File: config.mk
export PLATFORM = ihp-sg13g2
export DESIGN_NAME = hack_cpu
export DESIGN_NICKNAME = d
export VERILOG_FILES = /design/src/rtl/hack_pkg.sv /design/src/rtl/hack_cpu_alu.sv /design/src/rtl/hack_cpu.sv
export SDC_FILE = /design/constraint.sdc
export NUM_CORES = 1
export LEC_CHECK = 0
export BUFFER_PORTS_ARGS = -buffer_cell sg13g2_buf_4
export CORE_MARGIN = 20
export CORE_UTILIZATION = 45
export DETAILED_ROUTE_END_ITERATION = 16
export PLACE_DENSITY = 0.76
export SYNTH_ARGS = -nofsm -noshare
export SYNTH_HDL_FRONTEND = slang
export SYNTH_SLANG_ARGS = --single-unit
File: constraint.sdc
create_clock -name CLK -period 5.5 [get_ports CLK]
set_input_delay 0.55 -clock CLK [delete_from_list [all_inputs] [get_ports CLK]]
set_output_delay 0.55 -clock CLK [all_outputs]
set_load 0.005 [all_outputs]
File: src/rtl/hack_pkg.sv
// Shared constants for the Hack CPU core: datapath widths and the bit
// positions of the fields inside a 16-bit Hack instruction.
package hack_pkg;

  localparam int WIDTH  = 16;
  localparam int ADDR_W = 15;

  // Instruction field positions (C-instruction layout 1xx a cccccc ddd jjj)
  localparam int IS_C    = 15;
  localparam int A_BIT   = 12;
  localparam int COMP_HI = 11;
  localparam int COMP_LO = 6;
  localparam int DEST_A  = 5;
  localparam int DEST_D  = 4;
  localparam int DEST_M  = 3;
  localparam int J_LT    = 2;
  localparam int J_EQ    = 1;
  localparam int J_GT    = 0;

endpackage

File: src/rtl/hack_cpu_alu.sv
// Hack ALU: purely combinational.
// Ports:
//   x_i, y_i     operands
//   zx_i..no_i   control bits (zero/negate x, zero/negate y, add-vs-and, negate out)
//   out_o        result
//   zr_o         result == 0
//   ng_o         result is negative (MSB set)
module hack_cpu_alu
  import hack_pkg::*;
(
  input  logic [WIDTH-1:0] x_i,
  input  logic [WIDTH-1:0] y_i,
  input  logic             zx_i,
  input  logic             nx_i,
  input  logic             zy_i,
  input  logic             ny_i,
  input  logic             f_i,
  input  logic             no_i,
  output logic [WIDTH-1:0] out_o,
  output logic             zr_o,
  output logic             ng_o
);

  logic [WIDTH-1:0] x0, x1, y0, y1, f_out;

  always_comb begin
    x0    = zx_i ? '0 : x_i;
    x1    = nx_i ? ~x0 : x0;
    y0    = zy_i ? '0 : y_i;
    y1    = ny_i ? ~y0 : y0;
    f_out = f_i ? (x1 + y1) : (x1 & y1);
    out_o = no_i ? ~f_out : f_out;
    zr_o  = (out_o == '0);
    ng_o  = out_o[WIDTH-1];
  end

endmodule

File: src/rtl/hack_cpu.sv
// Hack CPU core: decodes one instruction per valid cycle, holds A/D/PC and
// drives the ALU with X = D, Y = A or M.
// Ports:
//   CLK, RST_N   clock (rising edge), async active-low reset
//   INST         current instruction (ROM[PC])
//   INST_VALID   1 = retire INST this cycle, 0 = stall
//   IN_M         RAM[ADDRESS_M] read data (combinational)
//   OUT_M        ALU result / RAM write data
//   WRITE_M      RAM write enable (combinational, same cycle)
//   ADDRESS_M    data address, the pre-update A
//   PC           instruction address
module hack_cpu
  import hack_pkg::*;
#(
  parameter logic [ADDR_W-1:0] RESET_PC = '0
) (
  input  logic              CLK,
  input  logic              RST_N,
  input  logic [WIDTH-1:0]  INST,
  input  logic              INST_VALID,
  input  logic [WIDTH-1:0]  IN_M,
  output logic [WIDTH-1:0]  OUT_M,
  output logic              WRITE_M,
  output logic [ADDR_W-1:0] ADDRESS_M,
  output logic [ADDR_W-1:0] PC
);

  logic [WIDTH-1:0]  a_q, a_d, d_q, d_d;
  logic [ADDR_W-1:0] pc_q, pc_d;
  logic [WIDTH-1:0]  alu_out;
  logic              alu_zr, alu_ng;
  logic              is_c, take, wr;

  hack_cpu_alu u_alu (
    .x_i  (d_q),
    .y_i  (INST[A_BIT] ? IN_M : a_q),
    .zx_i (INST[COMP_HI]),
    .nx_i (INST[COMP_HI-1]),
    .zy_i (INST[COMP_HI-2]),
    .ny_i (INST[COMP_HI-3]),
    .f_i  (INST[COMP_LO+1]),
    .no_i (INST[COMP_LO]),
    .out_o(alu_out),
    .zr_o (alu_zr),
    .ng_o (alu_ng)
  );

  always_comb begin
    is_c = INST[IS_C];
    take = (INST[J_LT] & alu_ng) | (INST[J_EQ] & alu_zr) | (INST[J_GT] & ~alu_ng & ~alu_zr);
    a_d  = a_q;
    d_d  = d_q;
    pc_d = pc_q;
    wr   = 1'b0;
    if (INST_VALID) begin
      if (!is_c) begin
        a_d  = {1'b0, INST[ADDR_W-1:0]};
        pc_d = pc_q + 1'b1;
      end else begin
        if (INST[DEST_A]) a_d = alu_out;
        if (INST[DEST_D]) d_d = alu_out;
        wr   = INST[DEST_M];
        // Jump target is the A value from before this instruction's write.
        pc_d = take ? a_q[ADDR_W-1:0] : pc_q + 1'b1;
      end
    end
  end

  always_ff @(posedge CLK or negedge RST_N) begin
    if (!RST_N) begin
      a_q  <= '0;
      d_q  <= '0;
      pc_q <= RESET_PC;
    end else begin
      a_q  <= a_d;
      d_q  <= d_d;
      pc_q <= pc_d;
    end
  end

  assign OUT_M     = alu_out;
  assign WRITE_M   = wr & RST_N;  // never write RAM while held in reset
  assign ADDRESS_M = a_q[ADDR_W-1:0];
  assign PC        = pc_q;

endmodule

# ---- After elaboration in Yosys (flattened, before gate mapping)
# Index checks and enable logic that the tools add are counted.
dict set report classes {
  addsub 2
  mul 0
  div 0
  order_cmp 0
  eq_ne 1
  shifts 0
  muxes 13
  n_bitwise 13
  reduce_logical 3
}
# cell n
set op_table {}
lappend op_table {{$mux 16} 9}
lappend op_table {{$not 16->16} 3}
lappend op_table {{$mux 15} 2}
lappend op_table {{$add 16x16->16} 1}
lappend op_table {{$and 16x16->16} 1}
lappend op_table {{$logic_not 16->1} 1}
lappend op_table {{$add 15x1->15 const B} 1}
lappend op_table {{$and 1x1->1} 5}
lappend op_table {{$reduce_and 3->1} 1}
lappend op_table {{$mux 1} 2}
lappend op_table {{$ne 2x2->1 const B} 1}
lappend op_table {{$not 1->1} 2}
lappend op_table {{$or 1x1->1} 2}
lappend op_table {{$reduce_and 2->1} 1}
dict set report word_totals {
  register_bits 47
  latchBits 0
  mem_bits_rw 0
  rom_bits 0
  inputBits 35
  out_inout_bits 47
  wordCells 35
  n_memories 0
}

# ---- Logic depth before layout (Yosys ltp)
# Gate-level depths: netlist of run 1.
dict set report depth {
  depth_word 14
  ltp_mapped 21
  depth_no_buf 15
}

# ---- Hierarchy
# A second synthesis of run 1 with hierarchy kept.
dict set report hier_totals {
  cells_unflattened 567
  area_unflattened_um2 7795.9
}
# mod instances cells_per_inst area_each_um2 seq_area_each_um2
set by_module_without_submodules {}
lappend by_module_without_submodules {hack_cpu 1 282 4662.6 2302.5}
lappend by_module_without_submodules {hack_cpu_alu 1 285 3133.3 0.0}

# ---- Worst setup path after synthesis of run 1
# Ideal clock, no wire load.
dict set report synth_path {
  path_kind {in2reg}
  startpoint {input port INST[12]}
  endpoint {register pc_q[11] (netlist: PC[11])}
  setup_time_ns 0.128
  t_arrival_ns 3.234
  required_time_ns 5.372
  setup_slack_ns 2.138
  path_stages 20
  n_path_buf 5
  cell_sequence {buf_16 > mux2_1 > buf_4 > and2_1 > a22oi_1 > a21oi_2 > nor4_2 > a21oi_2 > nor4_1 > nor4_1 > a221oi_1 > mux2_1 > a221oi_1 > buf_4 > a21oi_2 > a221oi_1 > buf_8 > buf_16 > mux2_1 > a22oi_1}
}
dict set report synth_between {
  elab_chain_cells 14
  elab_cells_between_ends 20
  classes_between {add/sub (1); mux (7); bitwise (11); reduce/logical (1)}
}
# element line_no
set synth_rtl {}
lappend synth_rtl {{start, declared} hack_cpu.sv:19} ;# input logic [WIDTH-1:0] INST,
lappend synth_rtl {{$mux 16 *} hack_cpu.sv:36} ;# .y_i (INST[A_BIT] ? IN_M : a_q),
lappend synth_rtl {{$mux 16 *} hack_cpu_alu.sv:29} ;# y0 = zy_i ? '0 : y_i;
lappend synth_rtl {{$not 16->16} hack_cpu_alu.sv:30} ;# y1 = ny_i ? ~y0 : y0;
lappend synth_rtl {{$mux 16 *} hack_cpu_alu.sv:30}
lappend synth_rtl {{$add 16x16->16 or $and 16x16->16 (tied branches)} hack_cpu_alu.sv:31} ;# f_out = f_i ? (x1 + y1) : (x1 & y1);
lappend synth_rtl {{$mux 16 *} hack_cpu_alu.sv:31}
lappend synth_rtl {{$not 16->16} hack_cpu_alu.sv:32} ;# out_o = no_i ? ~f_out : f_out;
lappend synth_rtl {{$mux 16 *} hack_cpu_alu.sv:32}
lappend synth_rtl {{via alu_ng} hack_cpu.sv:31} ;# logic alu_zr, alu_ng;
lappend synth_rtl {{$logic_not 16->1 or $not 1->1 (tied branches)} {hack_cpu_alu.sv:33, hack_cpu.sv:50}}
lappend synth_rtl {{$and 1x1->1 or $not 1->1 (tied branches)} hack_cpu.sv:50} ;# take = (INST[J_LT] & alu_ng) | (INST[J_EQ] & alu_zr) | (INST[J_GT] & ~alu_ng & ~alu_zr);
lappend synth_rtl {{$or 1x1->1 or $and 1x1->1 (tied branches)} hack_cpu.sv:50}
lappend synth_rtl {{$or 1x1->1 *} hack_cpu.sv:50}
lappend synth_rtl {{$mux 15 *} hack_cpu.sv:64} ;# pc_d = take ? a_q[ADDR_W-1:0] : pc_q + 1'b1;
lappend synth_rtl {{$mux 15 *} hack_cpu.sv:56} ;# if (!is_c) begin
lappend synth_rtl {{end signal, assigned} hack_cpu.sv:77} ;# pc_q <= pc_d;
lappend synth_rtl {{end, declared} hack_cpu.sv:29} ;# logic [ADDR_W-1:0] pc_q, pc_d;
# The timed path passes the listed nets; every way through them passes the cells marked *.
# A chain may end at the register's enable or synchronous reset.

# ---- Worst setup path in the final report of run 1
dict set report layout_path {
  startpoint {input port INST[10]}
  endpoint {register pc_q[13] (netlist: PC[13])}
}
dict set report layout_between {
  elab_chain_cells 11
  elab_cells_between_ends 17
  classes_between {add/sub (1); mux (5); bitwise (10); reduce/logical (1)}
}
# element line_no
set layout_rtl {}
lappend layout_rtl {{$mux 16 *} hack_cpu_alu.sv:28} ;# x1 = nx_i ? ~x0 : x0;
lappend layout_rtl {{$add 16x16->16 or $and 16x16->16 (tied branches)} hack_cpu_alu.sv:31}
lappend layout_rtl {{$mux 16 *} hack_cpu_alu.sv:31}
lappend layout_rtl {{$not 16->16} hack_cpu_alu.sv:32}
lappend layout_rtl {{$mux 16 *} hack_cpu_alu.sv:32}
lappend layout_rtl {{$logic_not 16->1 or $not 1->1 (tied branches)} {hack_cpu_alu.sv:33, hack_cpu.sv:50}}
lappend layout_rtl {{$and 1x1->1 or $not 1->1 (tied branches)} hack_cpu.sv:50}
lappend layout_rtl {{$or 1x1->1 or $and 1x1->1 (tied branches)} hack_cpu.sv:50}
lappend layout_rtl {{$or 1x1->1 *} hack_cpu.sv:50}
lappend layout_rtl {{$mux 15 *} hack_cpu.sv:64}
lappend layout_rtl {{$mux 15 *} hack_cpu.sv:56}
# Mark *: on every way between the ends. The rest lies on a longest branch, timed or not.

==> metrics.md, run 1 <==
| Metric | Value |
|---|---|
| Clock sinks | `47` |
| PnR worst setup slack | `between 0.9 and 1 ns` |
| VDD IR-drop max | `between 3 and 4 mV` |
| Power Density | `169 nW/µm²` |
| Critical path arrival | `roughly 4.6 ns` |
| Via count | `about 5400` |
| H-tree depth | `3` |
| Initial Util | `46.4%` |
| Start point of the critical path | `INST[10]` |
| DRC | `0` |
| FF+latch count, synth | `47` |
| CP most frequent cell | `a221oi_1` |
| Global-route wire length before repair | `approximately 34000 µm` |
| Sequential-to-total area share from yosys stat | `between 20% and 30%` |
| Crit path max fanout | `8` |
| Critical-path top delay cell | `a221oi_1` |
| DRT iter0 DRCs | `352` |
| Fraction of layout cells with a size suffix above 1 | `13.2%` |
| R2R Path Start | `d_q[3]` |
| Cell count after synthesis | `~720` |
| Port Buffers | `a little over 80` |
| Ys Warns | `1` |
| Die area | `around 34000 µm²` |
| Max_slew headroom | `between 80% and 90%` |
| Most used DFF post-synth | `dfrbpq_1` |
| Maximum clock insertion buffer count | `2` |
| Mapped cell area | `between 9000 and 10000 µm²` |
| Num CTS Buffers | `9` |
| Critical path startpoint category | `input port` |
| Initial antenna violation count | `0` |
| Die width | `~180 µm` |
| CTS tree | `done` |
| Nets | `between 800 and 900` |
| Critical Path RT | `around 5.5 ns` |
| Power Total | `approximately 1.8 mW` |
| RSZ-0062 raised after global routing | `no` |
| Largest net degree at the start of global routing | `9` |
| Detail Route Antenna Nets | `0` |
| Avg Inst Size Synth | `between 10 and 15 µm²` |
| Period minus WS final | `4.52 ns` |
| Routability cong. | `~0.53` |
| Worst hold path type | `register to register` |
| WHS Path Cells | `2` |
| Fin Clk Skew | `between 0.002 and 0.003 ns` |
| Overflow after GRT | `0` |
| Leak Pwr | `between 600 and 700 nW` |
| Final setup viols | `0` |
| Total Wirelength | `between 20000 and 25000 µm` |
| Number of global-route vias before repair | `5087` |
| Final Slew Violations | `0` |
| Worst-path clk slew | `around 0.030 ns` |
| Fmax | `221 MHz` |
| Worst r2r dst | `PC[13]` |
| Row count | `37` |
| Vias per cell | `6.77` |
| CORE AREA | `around 20000 µm²` |
| Period utilization | `82.2%` |
| Netlist cell types | `38` |
| Die height | `about 180 µm` |
| Status | `finished clean` |
| Post-CTS resize count | `0` |
| Final Hold Vio Count | `0` |
| Critical path cell sequence | `buf_4 > buf_1 > buf_1 > buf_1 > xnor2_1 > nand3_1 > a221oi_1 > nand3b_1 > nand2_2 > nor4_1 > nor4_1 > a221oi_1 > mux2_1 > a221oi_1 > a21oi_2 > a221oi_1 > buf_2 > buf_2 > mux2_1 > a22oi_1` |
| Area delta synth->final | `12.4%` |
| Worst skew pair latency | `between 0.15 and 0.2 ns` |
| Synthesized net count | `752` |
| Max Cap Viol | `0` |
| Largest stage delay on the critical path | `around 0.44 ns` |
| Slew @ Worst Pin | `roughly 0.5 ns` |
| IO Count | `82` |
| CTS Hold Bufs | `0` |
| R2r setup slk | `1.47 ns` |
| DP Wirelength | `18000 µm` |
| Root buf cell | `buf_8` |
| Setup_tns | `0 ns` |
| Setup Fix Bufs, Post-CTS | `0` |
| Number of well taps | `0` |
| Wire per inst | `26.8 µm` |
| Drt first pass iters | `5` |
| Pre-CTS setup slack | `between 0.8 and 0.9 ns` |
| GRT Total Usage | `between 8 and 9%` |
| Antenna Cells | `0` |
| Critical path class | `input port to register` |
| Min-Delay Startpoint | `a_q[15]` |
| Max-fanout violation count | `0` |
| Setup crit end kind | `register` |
| Hold Crit Endpoint | `a_q[15]` |
| Path depth of the worst reg2reg path | `17` |
[registers in the layout, summed over array words and instances, names as in the netlist]
name / cells
a_q: 16
d_q: 16
PC: 15
[layout make-up]
| class | instances | area, µm² |
|---|---|---|
| inverter | 44 | 241 |
| sequential | 47 | 2300 |
| multi-input combinational | 568 | 6100 |
| clock buffer | 9 | 212 |
| clock inverter | 1 | 5.44 |
| timing repair buffer | 135 | 1570 |
| fill | 1180 | 9580 |
[cell usage after synthesis, types with 2 or more instances]
cell type	count	area (µm²)
a221oi_1	17	247
a22oi_1	22	239
xnor2_1	41	595
xor2_1	6	87.1
or3_1	9	114
nor3_1	22	200
buf_2	5	45.4
and2_1	33	299
or4_1	8	116
nand2_2	3	32.7
nor4_1	11	120
nand3b_1	7	88.9
nor3_2	2	32.7
buf_8	6	142
a21oi_2	3	43.5
buf_4	5	72.6
inv_1	43	234
buf_16	2	90.7
a21o_1	27	343
nor2b_1	19	172
nand2_1	65	472
o21ai_1	58	526
buf_1	40	290
dfrbpq_1	47	2300
and3_1	7	88.9
and4_1	3	43.5
nor2b_2	2	25.4
nand2b_1	19	172
a21oi_1	48	435
nand4_1	8	87.1
nor2_1	44	319
nand3_1	27	245
or2_1	9	81.6
mux2_1	45	816
[power by group]
part,internal [mW],switching [mW]
registers,0.635,0.0649
logic,0.416,0.439
clock network,0.121,0.0863
[worst max path at each step]
stage / slack, ns / depth (start not counted) / end
after floorplan: 2.14 / 20 / PC[11]
after global placement: 1.07 / 20 / PC[13]
after detailed placement: 0.86 / 20 / PC[13]
after CTS: 1.04 / 20 / PC[13]
after global routing: 0.65 / 20 / PC[13]
final: 0.98 / 20 / PC[13]
[cells by family (layout without fill, tap and decap cells)]
kind of cell | Yosys count | count (layout) | synth area share [%]
AO/OA/AOI/OAI | 175 | 175 | 19.8
multiplexers | 46 | 46 | 9.01
AND/OR/NAND/NOR | 300 | 300 | 29.6
flip-flops | 47 | 47 | 24.8
XOR/XNOR | 47 | 47 | 7.35
buffers and inverters | 102 | 189 | 9.50
[cells in the final DEF (no fill, tap or decap), types with 8 or more instances in the layout]
master,count
buf_4,81
nand2_1,65
o21ai_1,58
buf_1,52
a21oi_1,48
dfrbpq_1,47
mux2_1,45
inv_1,44
nor2_1,44
xnor2_1,41
and2_1,33
nand3_1,27
a21o_1,27
a22oi_1,22
nor3_1,22
nor2b_1,19
nand2b_1,19
a221oi_1,17
nor4_1,11
or2_1,9
or3_1,9
buf_8,9
nand4_1,8
or4_1,8
[metrics by stage]
stage	hold slack [ns]	utilization, %	cell area (µm²)	instances
2_1_floorplan	0.260	-	9280	717
3_3_place_gp	0.273	51.0	10200	794
3_5_place_dp	0.284	51.0	10200	794
4_1_cts	0.293	52.1	10400	804
5_1_grt	0.310	52.1	10400	804
6_report	0.292	52.1	10400	804
[metal layers]
metal	track usage (%)	routed length, µm
Metal4	0	1010
Metal3	12.4	9120
Metal5	0	9
Metal2	22.1	11400
[critical path, delay by kind of cell]
| family | cells | cell delay (ns) |
|---|---|---|
| mux | 2 | 0.39 |
| simple gates | 5 | 0.92 |
| xor+xnor | 1 | 0.15 |
| compound gates | 6 | 1.45 |
| buf+inv | 6 | 1.11 |
Note: power is estimated with default switching activity, not from simulation.
==> inputs of run 2 (changes only) <==
--- a/config.mk
+++ b/config.mk
@@ -9,7 +9,7 @@
 export CORE_MARGIN = 20
 export CORE_UTILIZATION = 45
 export DETAILED_ROUTE_END_ITERATION = 16
-export PLACE_DENSITY = 0.76
+export PLACE_DENSITY = 0.78
 export SYNTH_ARGS = -nofsm -noshare
 export SYNTH_HDL_FRONTEND = slang
 export SYNTH_SLANG_ARGS = --single-unit
==> constraint.sdc (replaced) <==
create_clock -name CLK -period 3.63 [get_ports CLK]
set_input_delay 0.363 -clock CLK [delete_from_list [all_inputs] [get_ports CLK]]
set_output_delay 0.363 -clock CLK [all_outputs]
set_load 0.005 [all_outputs]
==> metrics.md, run 2 (synthesis gave the netlist of run 1 again) <==
| Metric | Value |
|---|---|
| Vias per cell | `between 6 and 7` |
| Wire length on Metal4 | `a little under 800 µm` |
| CTS tree | `done` |
| Initial Util | `46.4%` |
| Max-fanout violation count | `0` |
| Initial antenna violation count | `0` |
| Critical path cell sequence | `buf_4 > nor2b_2 > xnor2_1 > buf_1 > a21oi_1 > a221oi_1 > nand4_1 > buf_1 > buf_1 > a21oi_1 > nor4_1 > or4_1 > a221oi_1 > o21ai_1 > nor4_1 > a21oi_2 > a221oi_1 > buf_2 > buf_2 > mux2_1 > a22oi_1` |
| Final Hold Vio Count | `0` |
| Period utilization | `a little over nine tenths` |
| Wire per inst | `about 25 µm` |
| Busiest grt layer | `Metal2` |
| Critical path startpoint category | `input port` |
| DP Wirelength | `17800 µm` |
| Global-route wire length before repair | `roughly 33000 µm` |
| Setup crit end kind | `register` |
| Clock sinks | `47` |
| Fraction of layout cells with a size suffix above 1 | `between 10% and 20%` |
| Detail Route Antenna Nets | `0` |
| Setup_tns | `0 ns` |
| Slew @ Worst Pin | `0.393 ns` |
| Num CTS Buffers | `9` |
| Crit path max fanout | `8` |
| Final Slew Violations | `0` |
| Fill cell count | `around 1200` |
| Largest net degree at the start of global routing | `9` |
| Area delta synth->final | `15.7%` |
| Max Cap Viol | `0` |
| Status | `finished clean` |
| Grt Metal3 use | `approximately an eighth` |
| Fin Clk Skew | `around 0.0032 ns` |
| Number of well taps | `0` |
| RSZ-0062 raised after global routing | `no` |
| Worst hold path type | `register to register` |
| Critical-path top delay cell | `nand4_1` |
| Drt first pass iters | `5` |
| Number of global-route vias before repair | `5127` |
| Root buf cell | `buf_8` |
| Die height | `about 180 µm` |
| Die area | `~34000 µm²` |
| Worst skew pair latency | `0.18 ns` |
| Critical Path RT | `approximately 3.7 ns` |
| Grt Metal2 use | `a little over a fifth` |
| Die width | `184 µm` |
| Leak Pwr | `about 640 nW` |
| CTS Hold Bufs | `0` |
| GRT Metal4 Usage | `less than 1%` |
| H-tree depth | `3` |
| Period minus WS final | `about 3.4 ns` |
| Pre-CTS setup slack | `around 0.034 ns` |
| DRC | `0` |
| Fmax | `294 MHz` |
| Overflow after GRT | `0` |
| GRT Total Usage | `around 8%` |
| Post-route cell area | `roughly 11000 µm²` |
| Maximum clock insertion buffer count | `2` |
| Placed cell area | `about 11000 µm²` |
| Antenna Cells | `0` |
| Final setup viols | `0` |
| VDD IR-drop max | `~4.9 mV` |
| Total Wirelength | `roughly 21000 µm` |
| Commonest non-fill, non-tap cells in the layout | `buf_1 (83), buf_4 (82), nand2_1 (65)` |
| Worst-path clk slew | `~0.030 ns` |
| Power Total | `approximately 2.7 mW` |
| Nets | `876` |
| Critical path class | `input port to register` |
| Port Buffers | `slightly above 80` |
| Routability cong. | `~0.53` |
| PnR worst setup slack | `roughly 0.23 ns` |
| Max_slew headroom | `~84%` |
| WL Metal2 | `about 11000 µm` |
| Metal3 wire length | `about 9400 µm` |
| Critical path arrival | `3.45 ns` |
| Via count | `between 5000 and 6000` |
| Most common cell after layout, fill and taps aside | `buf_1` |
| IO Count | `82` |
| DRT iter0 DRCs | `approximately 310` |
| Row count | `37` |
| Power Density | `approximately 250 nW/µm²` |
| CORE AREA | `around 20000 µm²` |
| Layout Utilization | `between 50% and 60%` |
| Largest stage delay on the critical path | `0.24 ns` |
run 2: cell types whose count changed in the layout (fill, tap and decap cells not counted):
cell	change
buf_1	+31
buf_8	+2
buf_4	+1
buf_2	+2
run 2: timing repair:
action,in CTS,in global routing
gates resized for setup,0,0
setup buffers,0,2
setup endpoints to repair,0,11
run 2: layout make-up:
cell class / count / area, µm² / area share [%]
clock buffers: 9 / 212 / 1.98
clock inverters: 1 / 5.44 / 0.0507
inverters: 44 / 241 / 2.25
multi-input cells: 568 / 6100 / 56.8
flip-flops and latches: 47 / 2300 / 21.5
repair buffers: 171 / 1880 / 17.5
run 2: routing by layer:
metal / vias up / share of wire, %
Metal1: 2777 / -
Metal2: 2457 / 52
Metal3: 132 / 44
Metal4: 2 / 3.7
Metal5: - / 0.080
run 2: power by group:
| part | internal [mW] | total, mW | switching [mW] |
|---|---|---|---|
| registers | 0.962 | 1.06 | 0.101 |
| clock network | 0.183 | 0.313 | 0.130 |
| logic | 0.660 | 1.33 | 0.666 |
run 2: metrics by stage:
| step | std cells | hold slack (ns) |
|---|---|---|
| floorplan | 717 | 0.260 |
| global placement | 828 | 0.272 |
| detailed placement | 828 | 0.281 |
| CTS | 838 | 0.286 |
| global route | 840 | 0.309 |
| finish | 840 | 0.286 |
run 2: critical path: cells and delay by family:
family          cells  cell delay, ns
mux                 1            0.18
buf+inv             6            0.82
compound gates      8            1.07
simple gates        5            0.80
xor+xnor            1            0.17
run 2: final timing paths:
path	from	endpoint	slack [ns]	cells past startpoint
max in group asynchronous	RST_N	a_q[11]	2.52	4
min reg2reg	a_q[15]	a_q[15]	0.29	2
min in group asynchronous	RST_N	PC[4]	0.58	2
max reg2reg	d_q[0]	PC[10]	0.25	20
min	a_q[15]	a_q[15]	0.29	2
max	INST[11]	PC[10]	0.23	21
==> inputs of run 3 (changes only) <==
--- a/config.mk
+++ b/config.mk
@@ -5,11 +5,12 @@
 export SDC_FILE = /design/constraint.sdc
 export NUM_CORES = 1
 export LEC_CHECK = 0
+export ABC_AREA = 1
 export BUFFER_PORTS_ARGS = -buffer_cell sg13g2_buf_4
 export CORE_MARGIN = 20
 export CORE_UTILIZATION = 45
 export DETAILED_ROUTE_END_ITERATION = 16
-export PLACE_DENSITY = 0.78
+export PLACE_DENSITY = 0.8
 export SYNTH_ARGS = -nofsm -noshare
 export SYNTH_HDL_FRONTEND = slang
 export SYNTH_SLANG_ARGS = --single-unit
==> metrics.md, run 3 <==
| Metric | Value |
|---|---|
| Status | `finished clean` |
| Antenna Cells | `0` |
| Die width | `about 170 µm` |
| Final setup viols | `0` |
| Setup Fix Bufs, Post-CTS | `0` |
| Nets | `approximately 700` |
| GRT Total Usage | `roughly 8.2%` |
| Synthesized net count | `618` |
| Min-Delay Startpoint | `d_q[8]` |
| Ys Warns | `1` |
| R2R Path Start | `a_q[0]` |
| DP Wirelength | `14600 µm` |
| Period utilization | `a little under 90%` |
| Area delta synth->final | `13.7%` |
| Row count | `33` |
| Fin cells | `662` |
| Overflow after GRT | `0` |
| H-tree depth | `3` |
| Worst hold path type | `register to register` |
| Start point of the critical path | `INST[12]` |
| Number of global-route vias before repair | `3931` |
| Critical path class | `input port to register` |
| Detail Route Antenna Nets | `0` |
| Period minus WS final | `around 3.2 ns` |
| Area contributors post-synth | `dfrbpq_1 (31%), xnor2_1 (13%), nand2_1 (11%), nand3_1 (8.6%), o21ai_1 (5.2%)` |
| Worst r2r dst | `PC[8]` |
| Fmax | `311 MHz` |
| Yosys top cell area share | `a little under a third` |
| Fraction of layout cells with a size suffix above 1 | `between 10% and 20%` |
| VDD IR-drop max | `roughly 3.5 mV` |
| Critical path startpoint category | `input port` |
| Num CTS Buffers | `9` |
| Mapped cell area | `roughly 7400 µm²` |
| Placed cell area | `8270 µm²` |
| Commonest cells post-synth | `nand2_1 (107), nand3_1 (70), xnor2_1 (66)` |
| Power Density | `roughly 250 nW/µm²` |
| Avg Inst Size Synth | `12.7 µm²` |
| Total Wirelength | `between 15000 and 20000 µm` |
| DRC | `0` |
| Port Buffers | `between 80 and 90` |
| Largest net degree at the start of global routing | `9` |
| Final Hold Vio Count | `0` |
| Initial antenna violation count | `0` |
| Post-CTS resize count | `0` |
| Hold Crit Endpoint | `d_q[8]` |
| FF+latch count, synth | `47` |
| Most common cell after layout, fill and taps aside | `nand2_1` |
| CTS tree | `done` |
| Path depth of the worst reg2reg path | `29` |
| Most common cell in the netlist | `nand2_1` |
| Layout Utilization | `a little over half` |
| Max-fanout violation count | `0` |
| Die height | `approximately 170 µm` |
| Vias per cell | `between 6 and 7` |
| Max_slew headroom | `about three quarters` |
| Global-route wire length before repair | `between 20000 and 30000 µm` |
| Number of well taps | `0` |
| Critical path arrival | `between 3 and 4 ns` |
| Root buf cell | `buf_4` |
| CTS Hold Bufs | `0` |
| Commonest non-fill, non-tap cells in the layout | `nand2_1 (107), buf_4 (90), nand3_1 (70)` |
| Via count | `approximately 4000` |
| Pre-CTS setup slack | `0.257 ns` |
| Placed cell count | `around 650` |
| Slew @ Worst Pin | `slightly below 0.6 ns` |
| CORE AREA | `approximately 16000 µm²` |
| IO Count | `between 80 and 90` |
| Cell count after synthesis | `slightly below 600` |
| Final Slew Violations | `0` |
| WHS Path Cells | `2` |
| Area occupied by multi-input gates | `between 4000 and 5000 µm²` |
| Most used DFF post-synth | `dfrbpq_1` |
| Netlist cell types | `30` |
| R2r setup slk | `roughly 0.52 ns` |
| Drt first pass iters | `4` |
| Fill cell count | `~940` |
| Maximum clock insertion buffer count | `2` |
| Fin Clk Skew | `around 0.0076 ns` |
| Reg area | `2300 µm²` |
| Worst skew pair latency | `about 0.23 ns` |
| Worst-path clk slew | `about 0.050 ns` |
| Critical Path RT | `~3.7 ns` |
| Routability cong. | `roughly 0.53` |
| Crit path max fanout | `8` |
| DRT iter0 DRCs | `281` |
| Leak Pwr | `about 520 nW` |
| Synth area leader | `dfrbpq_1` |
| Initial Util | `roughly 46%` |
| Sequential-to-total area share from yosys stat | `between 30% and 40%` |
| Clock sinks | `47` |
| Die area | `approximately 28000 µm²` |
| Max Cap Viol | `0` |
| PnR worst setup slack | `approximately 0.41 ns` |
| Post-route cell area | `8410 µm²` |
| Wire per inst | `~26 µm` |
| Setup crit end kind | `register` |
| Setup_tns | `0 ns` |
| RSZ-0062 raised after global routing | `no` |
run 3: cell count changes after synthesis, moves of 11 or more:
cell | before | now
a21o_1 | 27 | 3
a221oi_1 | 17 | 0
a22oi_1 | 22 | 6
and2_1 | 33 | 6
mux2_1 | 45 | 6
nand2_1 | 65 | 107
nand2_2 | 3 | 21
nand2b_1 | 19 | 7
nand3_1 | 27 | 70
nor2b_1 | 19 | 1
nor3_1 | 22 | 4
nor4_1 | 11 | 0
o21ai_1 | 58 | 42
xnor2_1 | 41 | 66
run 3: power by group:
part	internal, mW	switching, mW
sequential	0.911	0.0875
combinational	0.434	0.483
clock	0.0921	0.113
total	1.44	0.684
run 3: logic make-up (layout without fill, tap and decap cells):
| family | count (synthesis) | count (layout) | share of synthesized area (%) |
|---|---|---|---|
| muxes | 6 | 6 | 1.47 |
| AOI/OAI and AO/OA | 91 | 91 | 11.6 |
| buffers and inverters | 105 | 184 | 12.0 |
| DFF | 47 | 47 | 31.1 |
| and+or+nand+nor | 260 | 260 | 29.3 |
| xor gates and xnor gates | 74 | 74 | 14.5 |
run 3: metal layers:
metal	track usage, %	routed length (µm)
Metal5	0	0
Metal4	0.0645	777
Metal2	21.0	8760
Metal3	12.7	7640
run 3: worst max-delay path by stage:
stage	endpoint	slack, ns	depth (start not counted)
final	PC[8]	0.41	28
after global routing	PC[3]	0.13	28
after CTS	PC[8]	0.49	27
after detailed placement	PC[2]	0.26	27
after global placement	PC[8]	0.38	28
after floorplan	PC[6]	1.05	30
run 3: per-stage QoR:
stage	hold WS (ns)	total power [mW]
global placement	0.292	1.89
detailed placement	0.293	1.92
global route	0.297	2.25
floorplan	0.280	1.54
CTS	0.308	2.13
finish	0.309	2.12
run 3: critical path, cell delays in order:
cell and delay [ns]:
buf_4 0.08, inv_2 0.05, buf_1 0.19, a21oi_1 0.11, o21ai_1 0.07, xnor2_1 0.17
xor2_1 0.20, nand2_2 0.08, nand2_2 0.05, nand2_2 0.06, nand2_2 0.05, nand3_1 0.10
nand3_1 0.09, nand2_2 0.06, nand3_1 0.06, nand3_1 0.13, nand2_2 0.06, nand2_2 0.07
nand2_1 0.06, xnor2_1 0.19, nand2_2 0.11, nor2_2 0.07, nor2_2 0.04, o21ai_1 0.30
buf_1 0.25, nand3_1 0.13, nand3_1 0.06, nand2_1 0.05
run 3: area by class of cell:
class	count	share of cell area, %
Timing Repair Buffer	120	17.4
Clock inverter	1	0.0648
Sequential cell	47	27.4
Multi-Input combinational cell	431	50.0
Clock buffer	9	1.55
Inverter	54	3.63
